## config.mk

```make
export PLATFORM = ihp-sg13g2
export DESIGN_NAME = apb_master_bridge
export DESIGN_NICKNAME = d
export VERILOG_FILES = /design/src/rtl/apb_master_bridge.sv
export SDC_FILE = /design/constraint.sdc
export NUM_CORES = 1
export LEC_CHECK = 0
export ABC_CLOCK_PERIOD_IN_PS = 1100
export BUFFER_PORTS_ARGS = -buffer_cell sg13g2_buf_2
export CAP_MARGIN = 15
export CORE_MARGIN = 20
export CORE_UTILIZATION = 49
export DETAILED_ROUTE_END_ITERATION = 7
export PLACE_DENSITY = 0.81
export SYNTH_ARGS = -nofsm -noshare
export SYNTH_HDL_FRONTEND = slang
export SYNTH_SLANG_ARGS = --single-unit
export TNS_END_PERCENT = 100
```

## constraint.sdc

```tcl
create_clock -name PCLK -period 1.1 [get_ports PCLK]
set_input_delay 0.11 -clock PCLK [delete_from_list [all_inputs] [get_ports PCLK]]
set_output_delay 0.11 -clock PCLK [all_outputs]
set_load 0.05 [all_outputs]
```

## src/rtl/apb_master_bridge.sv

```systemverilog
// APB requester: turns single-beat valid/ready commands into APB SETUP/ACCESS transfers
// and returns one-cycle responses, aborting via a wait-state watchdog if the slave stalls.
module apb_master_bridge #(
  parameter int DATA_WD = 32,
  parameter int ADDR_WD = 16,
  parameter int TIMEOUT = 255
) (
  input  logic               PCLK,
  input  logic               PRESETn,
  input  logic               CMD_VALID,
  output logic               CMD_READY,
  input  logic               CMD_WRITE,
  input  logic [ADDR_WD-1:0] CMD_ADDR,
  input  logic [DATA_WD-1:0] CMD_WDATA,
  input  logic [3:0]         CMD_STRB,
  output logic               RSP_VALID,
  output logic [DATA_WD-1:0] RSP_RDATA,
  output logic [1:0]         RSP_ERR,
  output logic               RSP_TIMEOUT,
  output logic               PSEL,
  output logic               PENABLE,
  output logic               PWRITE,
  output logic [ADDR_WD-1:0] PADDR,
  output logic [DATA_WD-1:0] PWDATA,
  output logic [3:0]         PSTRB,
  input  logic               PREADY,
  input  logic [DATA_WD-1:0] PRDATA,
  input  logic [1:0]         PSLVERR
);

  typedef enum logic [1:0] {S_IDLE, S_SETUP, S_ACCESS} state_t;

  localparam logic [7:0] TO_LIM = TIMEOUT[7:0];
  localparam bit         TO_EN  = (TIMEOUT != 0);

  state_t               r_state, w_state_next;
  logic                 r_psel, w_psel_next;
  logic                 r_penable, w_penable_next;
  logic                 r_pwrite, w_pwrite_next;
  logic [ADDR_WD-1:0]   r_paddr, w_paddr_next;
  logic [DATA_WD-1:0]   r_pwdata, w_pwdata_next;
  logic [3:0]           r_pstrb, w_pstrb_next;
  logic                 r_rsp_valid, w_rsp_valid_next;
  logic [DATA_WD-1:0]   r_rsp_rdata, w_rsp_rdata_next;
  logic [1:0]           r_rsp_err, w_rsp_err_next;
  logic                 r_rsp_timeout, w_rsp_timeout_next;
  logic [7:0]           r_wd, w_wd_next;
  logic [7:0]           w_wd_inc;
  logic                 w_accept;

  assign CMD_READY = PRESETn & ((r_state == S_IDLE) | ((r_state == S_ACCESS) & PREADY));
  assign w_accept  = CMD_VALID & CMD_READY;
  assign w_wd_inc  = (r_wd == 8'hFF) ? r_wd : r_wd + 8'd1;

  always_comb begin
    w_state_next       = r_state;
    w_psel_next        = r_psel;
    w_penable_next     = r_penable;
    w_pwrite_next      = r_pwrite;
    w_paddr_next       = r_paddr;
    w_pwdata_next      = r_pwdata;
    w_pstrb_next       = r_pstrb;
    w_rsp_valid_next   = 1'b0;
    w_rsp_rdata_next   = r_rsp_rdata;
    w_rsp_err_next     = r_rsp_err;
    w_rsp_timeout_next = 1'b0;
    w_wd_next          = r_wd;

    // A freshly accepted command is loaded the same way from IDLE or at ACCESS completion.
    if (w_accept) begin
      w_pwrite_next  = CMD_WRITE;
      w_paddr_next   = CMD_ADDR;
      w_pwdata_next  = CMD_WDATA;
      w_pstrb_next   = CMD_WRITE ? CMD_STRB : 4'b0000;
      w_psel_next    = 1'b1;
      w_penable_next = 1'b0;
      w_state_next   = S_SETUP;
    end

    case (r_state)
      S_IDLE: ;
      S_SETUP: begin
        w_penable_next = 1'b1;
        w_wd_next      = 8'd0;
        w_state_next   = S_ACCESS;
      end
      S_ACCESS: begin
        if (PREADY) begin
          w_rsp_valid_next = 1'b1;
          w_rsp_err_next   = PSLVERR;
          w_rsp_rdata_next = r_pwrite ? '0 : PRDATA;
          if (!w_accept) begin
            w_psel_next    = 1'b0;
            w_penable_next = 1'b0;
            w_state_next   = S_IDLE;
          end
        end else begin
          w_wd_next = w_wd_inc;
          if (TO_EN && (w_wd_inc >= TO_LIM)) begin
            w_rsp_valid_next   = 1'b1;
            w_rsp_timeout_next = 1'b1;
            w_rsp_err_next     = 2'b00;
            w_rsp_rdata_next   = '0;
            w_psel_next        = 1'b0;
            w_penable_next     = 1'b0;
            w_state_next       = S_IDLE;
          end
        end
      end
      default: begin
        w_psel_next    = 1'b0;
        w_penable_next = 1'b0;
        w_state_next   = S_IDLE;
      end
    endcase
  end

  always_ff @(posedge PCLK or negedge PRESETn) begin
    if (!PRESETn) begin
      r_state       <= S_IDLE;
      r_psel        <= 1'b0;
      r_penable     <= 1'b0;
      r_pwrite      <= 1'b0;
      r_paddr       <= '0;
      r_pwdata      <= '0;
      r_pstrb       <= 4'b0000;
      r_rsp_valid   <= 1'b0;
      r_rsp_rdata   <= '0;
      r_rsp_err     <= 2'b00;
      r_rsp_timeout <= 1'b0;
      r_wd          <= 8'd0;
    end else begin
      r_state       <= w_state_next;
      r_psel        <= w_psel_next;
      r_penable     <= w_penable_next;
      r_pwrite      <= w_pwrite_next;
      r_paddr       <= w_paddr_next;
      r_pwdata      <= w_pwdata_next;
      r_pstrb       <= w_pstrb_next;
      r_rsp_valid   <= w_rsp_valid_next;
      r_rsp_rdata   <= w_rsp_rdata_next;
      r_rsp_err     <= w_rsp_err_next;
      r_rsp_timeout <= w_rsp_timeout_next;
      r_wd          <= w_wd_next;
    end
  end

  assign PSEL        = r_psel;
  assign PENABLE     = r_penable;
  assign PWRITE      = r_pwrite;
  assign PADDR       = r_paddr;
  assign PWDATA      = r_pwdata;
  assign PSTRB       = r_pstrb;
  assign RSP_VALID   = r_rsp_valid;
  assign RSP_RDATA   = r_rsp_rdata;
  assign RSP_ERR     = r_rsp_err;
  assign RSP_TIMEOUT = r_rsp_timeout;

endmodule

```

==> flow_summary_export.csv, run 1 <==
group,metric,value,unit
run_status,status,"finished with violations",
run_status,violations,"max-fanout violations",
finish,nNetsFinal,766,
placement,hpwl,14200,um
floorplanning,io_pins,183,
floorplanning,die_x,165,um
clock_tree,clkTransAtPathRegs,0.04,ns
synth,netlist_area,7670,um^2
clock_tree,h-tree-depth,4,
floorplanning,core.rowCount,32,
sta,skew,0.00344,ns
worst_setup_path,cp_max_fo,8,
route,drtIter0Drc,169,
pwr,power.switching,3.08,mW
floorplanning,coreArea,15100,um^2
pwr,p_per_area,965,nW/um^2
sta,maxSlewViolCount,0,
sta,finalSetupViolCount,0,
sta,min_period,1.07,ns
finish,antennaDiodeCount,0,
placement,place_congestion,0.619,
route,post_drt_wl_per_cell,30.3,um
sta,fmax,934,MHz
route,drt.antenna.violating_nets,0,
synth,synth_cell_types,25,
pwr,p_leak,344,nW
worst_setup_path,startpoint_type,"input port",
route,first_pass_iters,4,
hold_path,min_path_type,"input port to flop",
finish,fin_cells,684,
clock_tree,cts_root_buffer,"buf_4",
route,routedLengthmetal2,10900,um
synth,ys.warnings.count,1,
clock_tree,cts_tree,"done",
sta,tightest_slew,0.231,ns
placement,portBuffers,182,
route,drt_wl_total,20700,um
pwr,p_int,7.98,mW
clock_tree,clk_latency,0.33,ns
synth,synthesis.nets,431,
sta,hold_viol,0,
finish,area_growth_syn_to_layout,49.4,%
placement,dp.cells,564,
worst_setup_path,r2r_slack,0.05,ns
global_routing,grt_remaining_overflow,0,
worst_setup_path,cp_data_required_time,1.30,ns
route,drc_errors,0,
clock_tree,numCtsBuffers,17,
worst_setup_path,end_kind,"flop",
route,routed.top_layer,"Metal4",
route,metal3_length,9380,um
worst_setup_path,worstSetupPathType,"input port to flop",
global_routing,grt_max_degree,17,
pwr,pwr-share-clk,18.3,%
synth,synth-seq-cells,101,
sta,drv_fanout,1,
global_routing,grt_pass1_wl,30700,um
pwr,vdd_ir_drop_max,32200,uV
synth,netlist_instances,340,
global_routing,grtUsageTotal,10.3,%
synth,synth_area_per_cell,22.6,um^2
route,wl_metal4,433,um
sta,fin_crit_sh,97.4,%
pwr,swShare,27.8,%
floorplanning,start_util,50.8,%
global_routing,grt_pass1_vias,4102,
synth,ys_seq_area_share,64.5,%
route,dr_total_vias,3893,
pwr,sequentialPowerShare,55.4,%
finish,n_fill_cell,565,
synth,synth_flop_cell,"dfrbpq_1",
finish,drive_above_1_share,32.6,%
worst_setup_path,cp.arrival,1.27,ns
floorplanning,well_tap_count,0,
route,routed_via_density,5.69,
sta,slew_headroom,90.8,%
floorplanning,die_y,165,um
global_routing,antenna_found_initial,0,
clock_tree,cts.path.max_buffers,2,
sta,fin_ws,0.0289,ns
placement,dp_worst_setup_slack,0.0293,ns
floorplanning,die_area,27300,um^2
pwr,combPwrFrac,26.2,%
clock_tree,numClockSinks,101,
run,max-cap-violations,0,
==> cells in the final DEF, fill, tap and decap left out <==
cell type / Yosys / routed
dfrbpq_1: 101 / 100
dfrbpq_2: 0 / 1
nor2_1: 6 / 5
nand3b_1: 2 / 2
a221oi_1: 1 / 1
nand2_1: 72 / 72
a21oi_1: 7 / 7
a21o_1: 1 / 1
and4_1: 1 / 1
o21ai_1: 11 / 11
nand3_1: 9 / 9
buf_1: 1 / 48
nor2_2: 0 / 1
buf_2: 7 / 191
a22oi_1: 34 / 34
nand2b_1: 1 / 1
inv_1: 10 / 21
buf_4: 0 / 3
nor2b_1: 5 / 5
nor3_1: 4 / 4
buf_8: 9 / 21
a21oi_2: 1 / 1
dlygate4sd3_1: 0 / 88
nor3_2: 3 / 3
and3_1: 1 / 1
mux2_1: 49 / 49
nand4_1: 1 / 1
nand2b_2: 2 / 2
==> state kept, by name, indices dropped and copies added (netlist names) <==
name         count
PENABLE          1
PWRITE           1
RSP_TIMEOUT      1
r_state          2
PSTRB            4
r_wd             8
PSEL             1
PWDATA          32
PADDR           16
RSP_RDATA       32
RSP_ERR          2
RSP_VALID        1
==> worst max-delay path, stage by stage <==
cell and delay (ns):
dlygate4sd3_1 0.34, buf_2 0.12, nor2b_1 0.07, nor3_2 0.10
buf_8 0.11, buf_2 0.10, buf_4 0.12, nand3_1 0.12
o21ai_1 0.06
==> per-layer routing <==
layer,vias up,track usage (%)
Metal5,-,0
Metal4,0,0.236
Metal3,62,16.0
Metal2,1874,26.0
Metal1,1957,-
==> synthesized netlist by cell type (2+ instances only) <==
cell type	n	area share, %
nor3_1	4	0.47
o21ai_1	11	1.3
nand2_1	72	6.8
nor3_2	3	0.64
a21oi_1	7	0.83
nor2_1	6	0.57
nor2b_1	5	0.59
nand2b_2	2	0.38
a22oi_1	34	4.8
inv_1	10	0.71
buf_8	9	2.8
dfrbpq_1	101	64
nand3b_1	2	0.33
nand3_1	9	1.1
buf_2	7	0.83
mux2_1	49	12
==> worst paths after layout <==
kind                            startpoint    endpoint  depth (start not counted)
worst max-delay path                PREADY    PSTRB[1]                          9
worst min-delay path             CMD_VALID  r_state[0]                          4
worst max register to register  r_state[1]    PSTRB[1]                          7
worst min register to register  RSP_ERR[1]  RSP_ERR[1]                          2
max in group asynchronous          PRESETn    PADDR[6]                          4
min in group asynchronous          PRESETn  PWDATA[23]                          2
==> per-stage QoR <==
stage | hold slack [ns] | power, mW | util [%] | setup TNS [ns] | area [um^2]
after floorplan | 0.169 | 7.87 | - | 0 | 7670
after global placement | 0.282 | 8.75 | 63.2 | 0 | 9530
after detailed placement | 0.282 | 8.82 | 63.2 | 0 | 9530
after CTS | 0.0517 | 11.0 | 75.7 | 0 | 11400
after global routing | 0.0583 | 11.4 | 76.0 | -0.0285 | 11500
final | 0.0719 | 11.1 | 76.0 | 0 | 11500
==> power groups by stage <==
stage	Clock [mW]	Combinational, mW	Sequential, mW
finish	2.03	2.90	6.13
global route	2.19	3.05	6.19
CTS	2.05	2.86	6.11
detailed placement	0	2.67	6.15
global placement	0	2.62	6.13
floorplan	0	0.625	7.24
==> logic make-up (layout without fill, tap and decap cells) <==
family | Yosys count | in the layout | synth area share, %
and+or+nand+nor | 107 | 107 | 11.5
DFF | 101 | 101 | 64.5
AOI/OAI and AO/OA | 55 | 55 | 7.48
muxes | 49 | 49 | 11.6
buffers and inverters | 28 | 372 | 4.99
==> final cells by class <==
type                    count  area [um^2]  share of cell area, %
inverters                  10         54.4                  0.475
flip-flops and latches    101         4950                   43.2
clock buffers              17          392                   3.42
clock inverters            11         59.9                  0.522
repair buffers            334         3670                   32.0
multi-input cells         211         2350                   20.5
==> what timing repair did <==
item | 4_1_cts | 5_1_grt
setup endpoints to repair | 0 | 21
resized for setup | 0 | 6
endpoints found under the hold margin | 87 | 0
setup buffers | 0 | 4
hold buffers | 88 | 0
(Power assumes the default switching activity.)
==> run 2: changes to the inputs <==
Settings changed: SETUP_SLACK_MARGIN set to 0.15.
==> run 2 against run 1 <==
  * The run still ends with max-fanout violations unresolved
  * Count of clock-buffer cells in the layout unchanged
  * Global-route usage down 0.55 points
  * Hold slack worse by 0.051 ns
  * Largest power group unchanged
  * Sequential share of layout area down 1.2 points
  * Combinational power up 3%
  * Register-to-register slack better by 0.05 ns
  * Via count up 2.5%
  * Sequential power about the same
  * Critical path type is now flop to flop
  * Maximum frequency up 7.0%
  * Core utilization up 2.4 points
==> flow_summary_export.csv, run 2 (synthesized netlist as in run 1, its figures left out) <==
group,metric,value,unit
placement,hpwl,13800,um
worst_setup_path,worstSetupPathType,"flop to flop",
sta,finalSetupViolCount,0,
sta,fmax,999,MHz
sta,skew,0.00587,ns
worst_setup_path,slowest_delay,0.20,ns
worst_setup_path,crit_chain,"nor2b_2, nor3_2, buf_8, buf_16, buf_2, mux2_1",
route,dr_total_vias,3991,
run_status,violations,"max-fanout violations",
placement,portBuffers,182,
pwr,p_per_area,945,nW/um^2
sta,rsz0062_at_grt,"yes",
global_routing,grt_pass1_wl,29300,um
run,max-cap-violations,0,
worst_setup_path,path_buf_inv,3,
finish,drive_above_1_share,36.7,%
route,first_pass_iters,4,
sta,fin_setup_tns,0,ns
clock_tree,clkTransAtPathRegs,0.04,ns
sta,hold_viol,0,
floorplanning,die_area,27300,um^2
route,drt.antenna.violating_nets,0,
route,routed_via_density,5.79,
floorplanning,io_pins,183,
clock_tree,cts.path.max_buffers,2,
worst_setup_path,cp.arrival,1.21,ns
finish,fin_cells,689,
sta,fin_crit_sh,91.0,%
clock_tree,h-tree-depth,4,
sta,min_period,1.00,ns
floorplanning,well_tap_count,0,
worst_setup_path,cp_max_fo,4,
clock_tree,cts_root_buffer,"buf_4",
pwr,p_leak,337,nW
worst_setup_path,cp_data_required_time,1.31,ns
worst_setup_path,endpoint,"PADDR[15]",
worst_setup_path,r2r_slack,0.1,ns
global_routing,antenna_found_initial,0,
placement,place_congestion,0.611,
run_status,status,"finished with violations",
route,post_drt_wl_per_cell,30.5,um
finish,final_common_cell,"buf_2",
worst_setup_path,crit_family,"buffers and inverters",
route,drt_wl_total,21000,um
sta,slew_headroom,90.3,%
finish,n_fill_cell,512,
route,drc_errors,0,
finish,post-route-util,78.4,%
finish,area_growth_syn_to_layout,54.2,%
global_routing,grt_remaining_overflow,0,
finish,antennaDiodeCount,0,
floorplanning,die_x,165,um
global_routing,grt_max_degree,17,
sta,tightest_slew,0.244,ns
clock_tree,clk_latency,0.33,ns
finish,mostFrequentLayoutCells,"192 x buf_2, 94 x dfrbpq_1, 88 x dlygate4sd3_1",
clock_tree,numCtsBuffers,17,
sta,maxSlewViolCount,0,
worst_setup_path,crit_cells,6,
clock_tree,cts_tree,"done",
clock_tree,numClockSinks,101,
global_routing,grtUsageTotal,9.72,%
worst_setup_path,r2r_start,"r_state[1]",
worst_setup_path,end_kind,"flop",
global_routing,grt_pass1_vias,3912,
hold_path,min_path_type,"input port to flop",
floorplanning,core.rowCount,32,
placement,dp.cells,560,
pwr,vdd_ir_drop_max,22100,uV
worst_setup_path,ff2ff_path_depth,6,
worst_setup_path,slowest_stage,"dfrbpq_2",
finish,nNetsFinal,771,
worst_setup_path,startpoint,"r_state[1]",
worst_setup_path,startpoint_type,"flop",
worst_setup_path,r2r_end,"PADDR[15]",
route,drtIter0Drc,205,
sta,drv_fanout,1,
floorplanning,die_y,165,um
hold_path,whs_path_depth,3,
floorplanning,start_util,50.8,%
floorplanning,coreArea,15100,um^2
[run 2: final cells by class]
type / count / area, um^2 / share of cell area [%]
clock inverters: 11 / 59.9 / 0.506
repair buffers: 339 / 4000 / 33.8
clock buffers: 17 / 392 / 3.31
flip-flops and latches: 101 / 4960 / 41.9
multi-input cells: 211 / 2370 / 20.0
inverters: 10 / 54.4 / 0.460
[run 2: how the worst min path moves through the flow]
| stage | startpoint | to | slack (ns) |
|---|---|---|---|
| 2_1_floorplan | PREADY | RSP_TIMEOUT | 0.17 |
| 3_3_place_gp | CMD_STRB[2] | PSTRB[2] | 0.28 |
| 3_5_place_dp | CMD_STRB[1] | PSTRB[1] | 0.29 |
| 4_1_cts | PREADY | RSP_ERR[0] | 0.007 |
| 5_1_grt | PREADY | RSP_ERR[1] | 0.02 |
| 6_report | PREADY | RSP_ERR[1] | 0.02 |
[run 2: metal layers]
layer	wire (um)	up-vias	GRT usage, %
Metal1	-	1962	-
Metal3	8790	151	14.6
Metal5	0	-	0
Metal4	837	0	0.287
Metal2	11400	1878	25.2
[run 2: metrics by stage]
stage	hold slack, ns	worst slack (ns)	power [mW]	instance area (um^2)
floorplan	0.169	0.0923	7.87	7690
global placement	0.281	0.0578	8.73	9480
detailed placement	0.292	0.00319	8.80	9480
CTS	0.00694	0.116	11.0	11600
global route	0.0181	0.0744	11.5	11800
finish	0.0209	0.0990	11.2	11800
[run 2: tightest hold or removal path, cell delays in order]
cell     delay (ns)
buf_2          0.10
nand3_1        0.06
o21ai_1        0.04
[run 2: what timing repair did]
action	CTS	global route
hold buffers	88	0
setup buffers	3	10
endpoints found under the hold margin	87	0
pin swaps	3	14
gates resized for setup	30	30
endpoints found under the setup margin	86	87
[run 2: report_power, final]
part | switching [mW] | total (mW) | internal (mW)
clock network | 0.920 | 2.05 | 1.13
registers | 0.324 | 6.13 | 5.81
logic | 1.88 | 3.00 | 1.13
==> run 3: changes to the inputs <==
Settings changed: ABC_AREA set to 1, PLACE_DENSITY 0.81 to 0.82.
==> run 3 against run 2 <==
  * The run ends with max-fanout violations, negative setup slack unresolved
  * Clock power increased by 2%
  * Synthesized cell count increased by 5.6%
  * Hold slack improved by 0.19 ns
  * First-iteration DRC count increased by 67%
  * Sequential cell count unchanged
  * Non-clock buffer count increased by 28
  * Maximum frequency decreased by 31%
==> flow_summary_export.csv, run 3 <==
group,metric,value,unit
run_status,status,"finished with violations",
run_status,violations,"max-fanout violations, negative setup slack",
floorplanning,well_tap_count,0,
finish,mostFrequentLayoutCells,"193 x buf_2, 97 x dfrbpq_1, 88 x dlygate4sd3_1",
synth,synth_area_per_cell,20.9,um^2
route,drc_errors,0,
sta,skew,0.00467,ns
finish,area_growth_syn_to_layout,67.3,%
placement,portBuffers,182,
synth,ys.warnings.count,1,
sta,finalSetupViolCount,40,
floorplanning,die_x,164,um
route,post_drt_wl_per_cell,34.1,um
finish,post-route-util,84.1,%
sta,fin_crit_sh,132,%
floorplanning,coreArea,14900,um^2
global_routing,grt_pass1_vias,4236,
pwr,p_leak,297,nW
route,routed_via_density,5.95,
route,drtIter0Drc,343,
sta,slew_headroom,89.9,%
run,max-cap-violations,0,
placement,hpwl,13900,um
synth,synth.area.top_cells,"dfrbpq_1 66%, mux2_1 12%, nand2_1 8.7%, o21ai_1 6.0%, inv_1 1.6%",
worst_setup_path,startpoint_type,"flop",
worst_setup_path,worstSetupPathType,"flop to flop",
placement,place_congestion,0.607,
floorplanning,io_pins,183,
synth,synth_flop_cell,"dfrbpq_1",
clock_tree,cts_tree,"done",
synth,post-synth-top-area-cell,"dfrbpq_1",
synth,synth_common_cells,"101 x dfrbpq_1, 90 x nand2_1, 50 x o21ai_1, 48 x mux2_1, 22 x inv_1",
pwr,total_power,11.4,mW
floorplanning,die_area,26800,um^2
synth,synthesis.nets,450,
finish,antennaDiodeCount,0,
finish,fin_cells,736,
finish,final_common_cell,"buf_2",
pwr,vdd_ir_drop_max,21100,uV
floorplanning,die_y,164,um
clock_tree,clkTransAtPathRegs,0.04,ns
finish,drive_above_1_share,37.2,%
clock_tree,numCtsBuffers,17,
global_routing,grt_pass1_wl,32100,um
global_routing,antenna_found_initial,0,
global_routing,grtUsageTotal,11.0,%
placement,dp.cells,594,
synth,netlist_area,7500,um^2
synth,synth_cell_types,18,
sta,hold_viol,0,
floorplanning,core.rowCount,32,
sta,hold_slack,0.214,ns
clock_tree,numClockSinks,101,
route,dr_total_vias,4382,
sta,rsz0062_at_grt,"yes",
synth,netlist_instances,359,
synth,yosysMostFrequentCell,"dfrbpq_1",
clock_tree,cts.path.max_buffers,2,
synth,ys_seq_area_share,66.0,%
route,drt_wl_total,25100,um
route,drt.antenna.violating_nets,0,
worst_setup_path,cp.arrival,1.64,ns
global_routing,grt_remaining_overflow,0,
floorplanning,start_util,50.3,%
synth,synth-seq-cells,101,
synth,yosysTopAreaCellShare,66.0,%
sta,tightest_slew,0.253,ns
clock_tree,cts_root_buffer,"buf_4",
worst_setup_path,end_kind,"flop",
sta,fmax,690,MHz
sta,min_period,1.45,ns
hold_path,min_path_type,"input port to flop",
sta,drv_fanout,1,
sta,fin_ws,-0.350,ns
clock_tree,clk_latency,0.34,ns
pwr,p_per_area,911,nW/um^2
global_routing,grt_max_degree,17,
clock_tree,h-tree-depth,4,
worst_setup_path,cp_data_required_time,1.29,ns
worst_setup_path,cp_max_fo,7,
finish,nNetsFinal,818,
sta,maxSlewViolCount,0,
route,first_pass_iters,4,
==> run 3: changes by cell type after synthesis, moves of 5 or more <==
cell	delta
a22oi_1	-33
buf_1	+12
buf_2	-6
buf_8	-9
inv_1	+12
nand2_1	+18
nor2b_1	-5
o21ai_1	+39
==> run 3: logic make-up after synthesis <==
logic type,share of synthesized area (%)
xor+xnor,0.387
compound gates,7.55
flops,66.0
simple gates,10.7
mux,11.6
buf+inv,3.75
==> run 3: per-layer routing <==
layer	vias to the layer above	track usage (%)	routed length, um	share of wire (%)
Metal2	2126	30.4	13600	54
Metal4	0	0.172	1700	6.8
Metal3	232	15.4	9750	39
Metal1	2024	-	-	-
Metal5	-	0	0	0
==> run 3: power breakdown <==
part	switching, mW	internal, mW	total (mW)
Clock	0.958	1.13	2.09
Combinational	1.94	1.17	3.12
Sequential	0.327	5.89	6.22
Total	3.23	8.19	11.4
==> run 3: final timing paths <==
path                       slack, ns            end         start  cells past startpoint
setup / recovery               -0.35   RSP_RDATA[8]       r_wd[0]                     11
hold / removal                  0.21   RSP_RDATA[3]        PREADY                      5
setup reg to reg               -0.35   RSP_RDATA[8]       r_wd[0]                     11
hold reg to reg                 0.29   RSP_RDATA[0]  RSP_RDATA[0]                      2
max in group asynchronous       0.41  RSP_RDATA[29]       PRESETn                      5
min in group asynchronous       0.24        r_wd[1]       PRESETn                      3
==> run 3: final cells by class <==
| cell class | count | area, um^2 |
|---|---|---|
| flip-flops and latches | 101 | 4960 |
| fillers | 446 | 2380 |
| inverters | 22 | 142 |
| repair buffers | 367 | 4640 |
| clock buffers | 17 | 392 |
| multi-input cells | 218 | 2360 |
| clock inverters | 11 | 59.9 |
==> run 3: critical path, cell delays in order, from the launching register on <==
cell,delay (ns)
dfrbpq_2,0.19
nand2_2,0.07
nor3_2,0.08
nand4_1,0.16
buf_2,0.15
a21oi_2,0.07
nand3_1,0.12
nand2_1,0.08
nand2_2,0.09
buf_8,0.11
buf_8,0.08
o21ai_1,0.11
==> run 3: repair_timing <==
item	4_1_cts	5_1_grt
pin swaps	20	19
setup buffers	13	13
gates resized for setup	24	57
endpoints found under the hold margin	87	0
hold buffers	88	0
setup endpoints to repair	83	92
==> run 3: through the flow <==
step | TNS (ns) | area [um^2] | setup slack (ns)
after floorplan | -5.37 | 7780 | -0.158
after global placement | -4.81 | 9730 | -0.152
after detailed placement | -9.10 | 9730 | -0.279
after CTS | -8.35 | 11800 | -0.249
after global routing | -15.79 | 12500 | -0.430
final | -11.91 | 12500 | -0.350
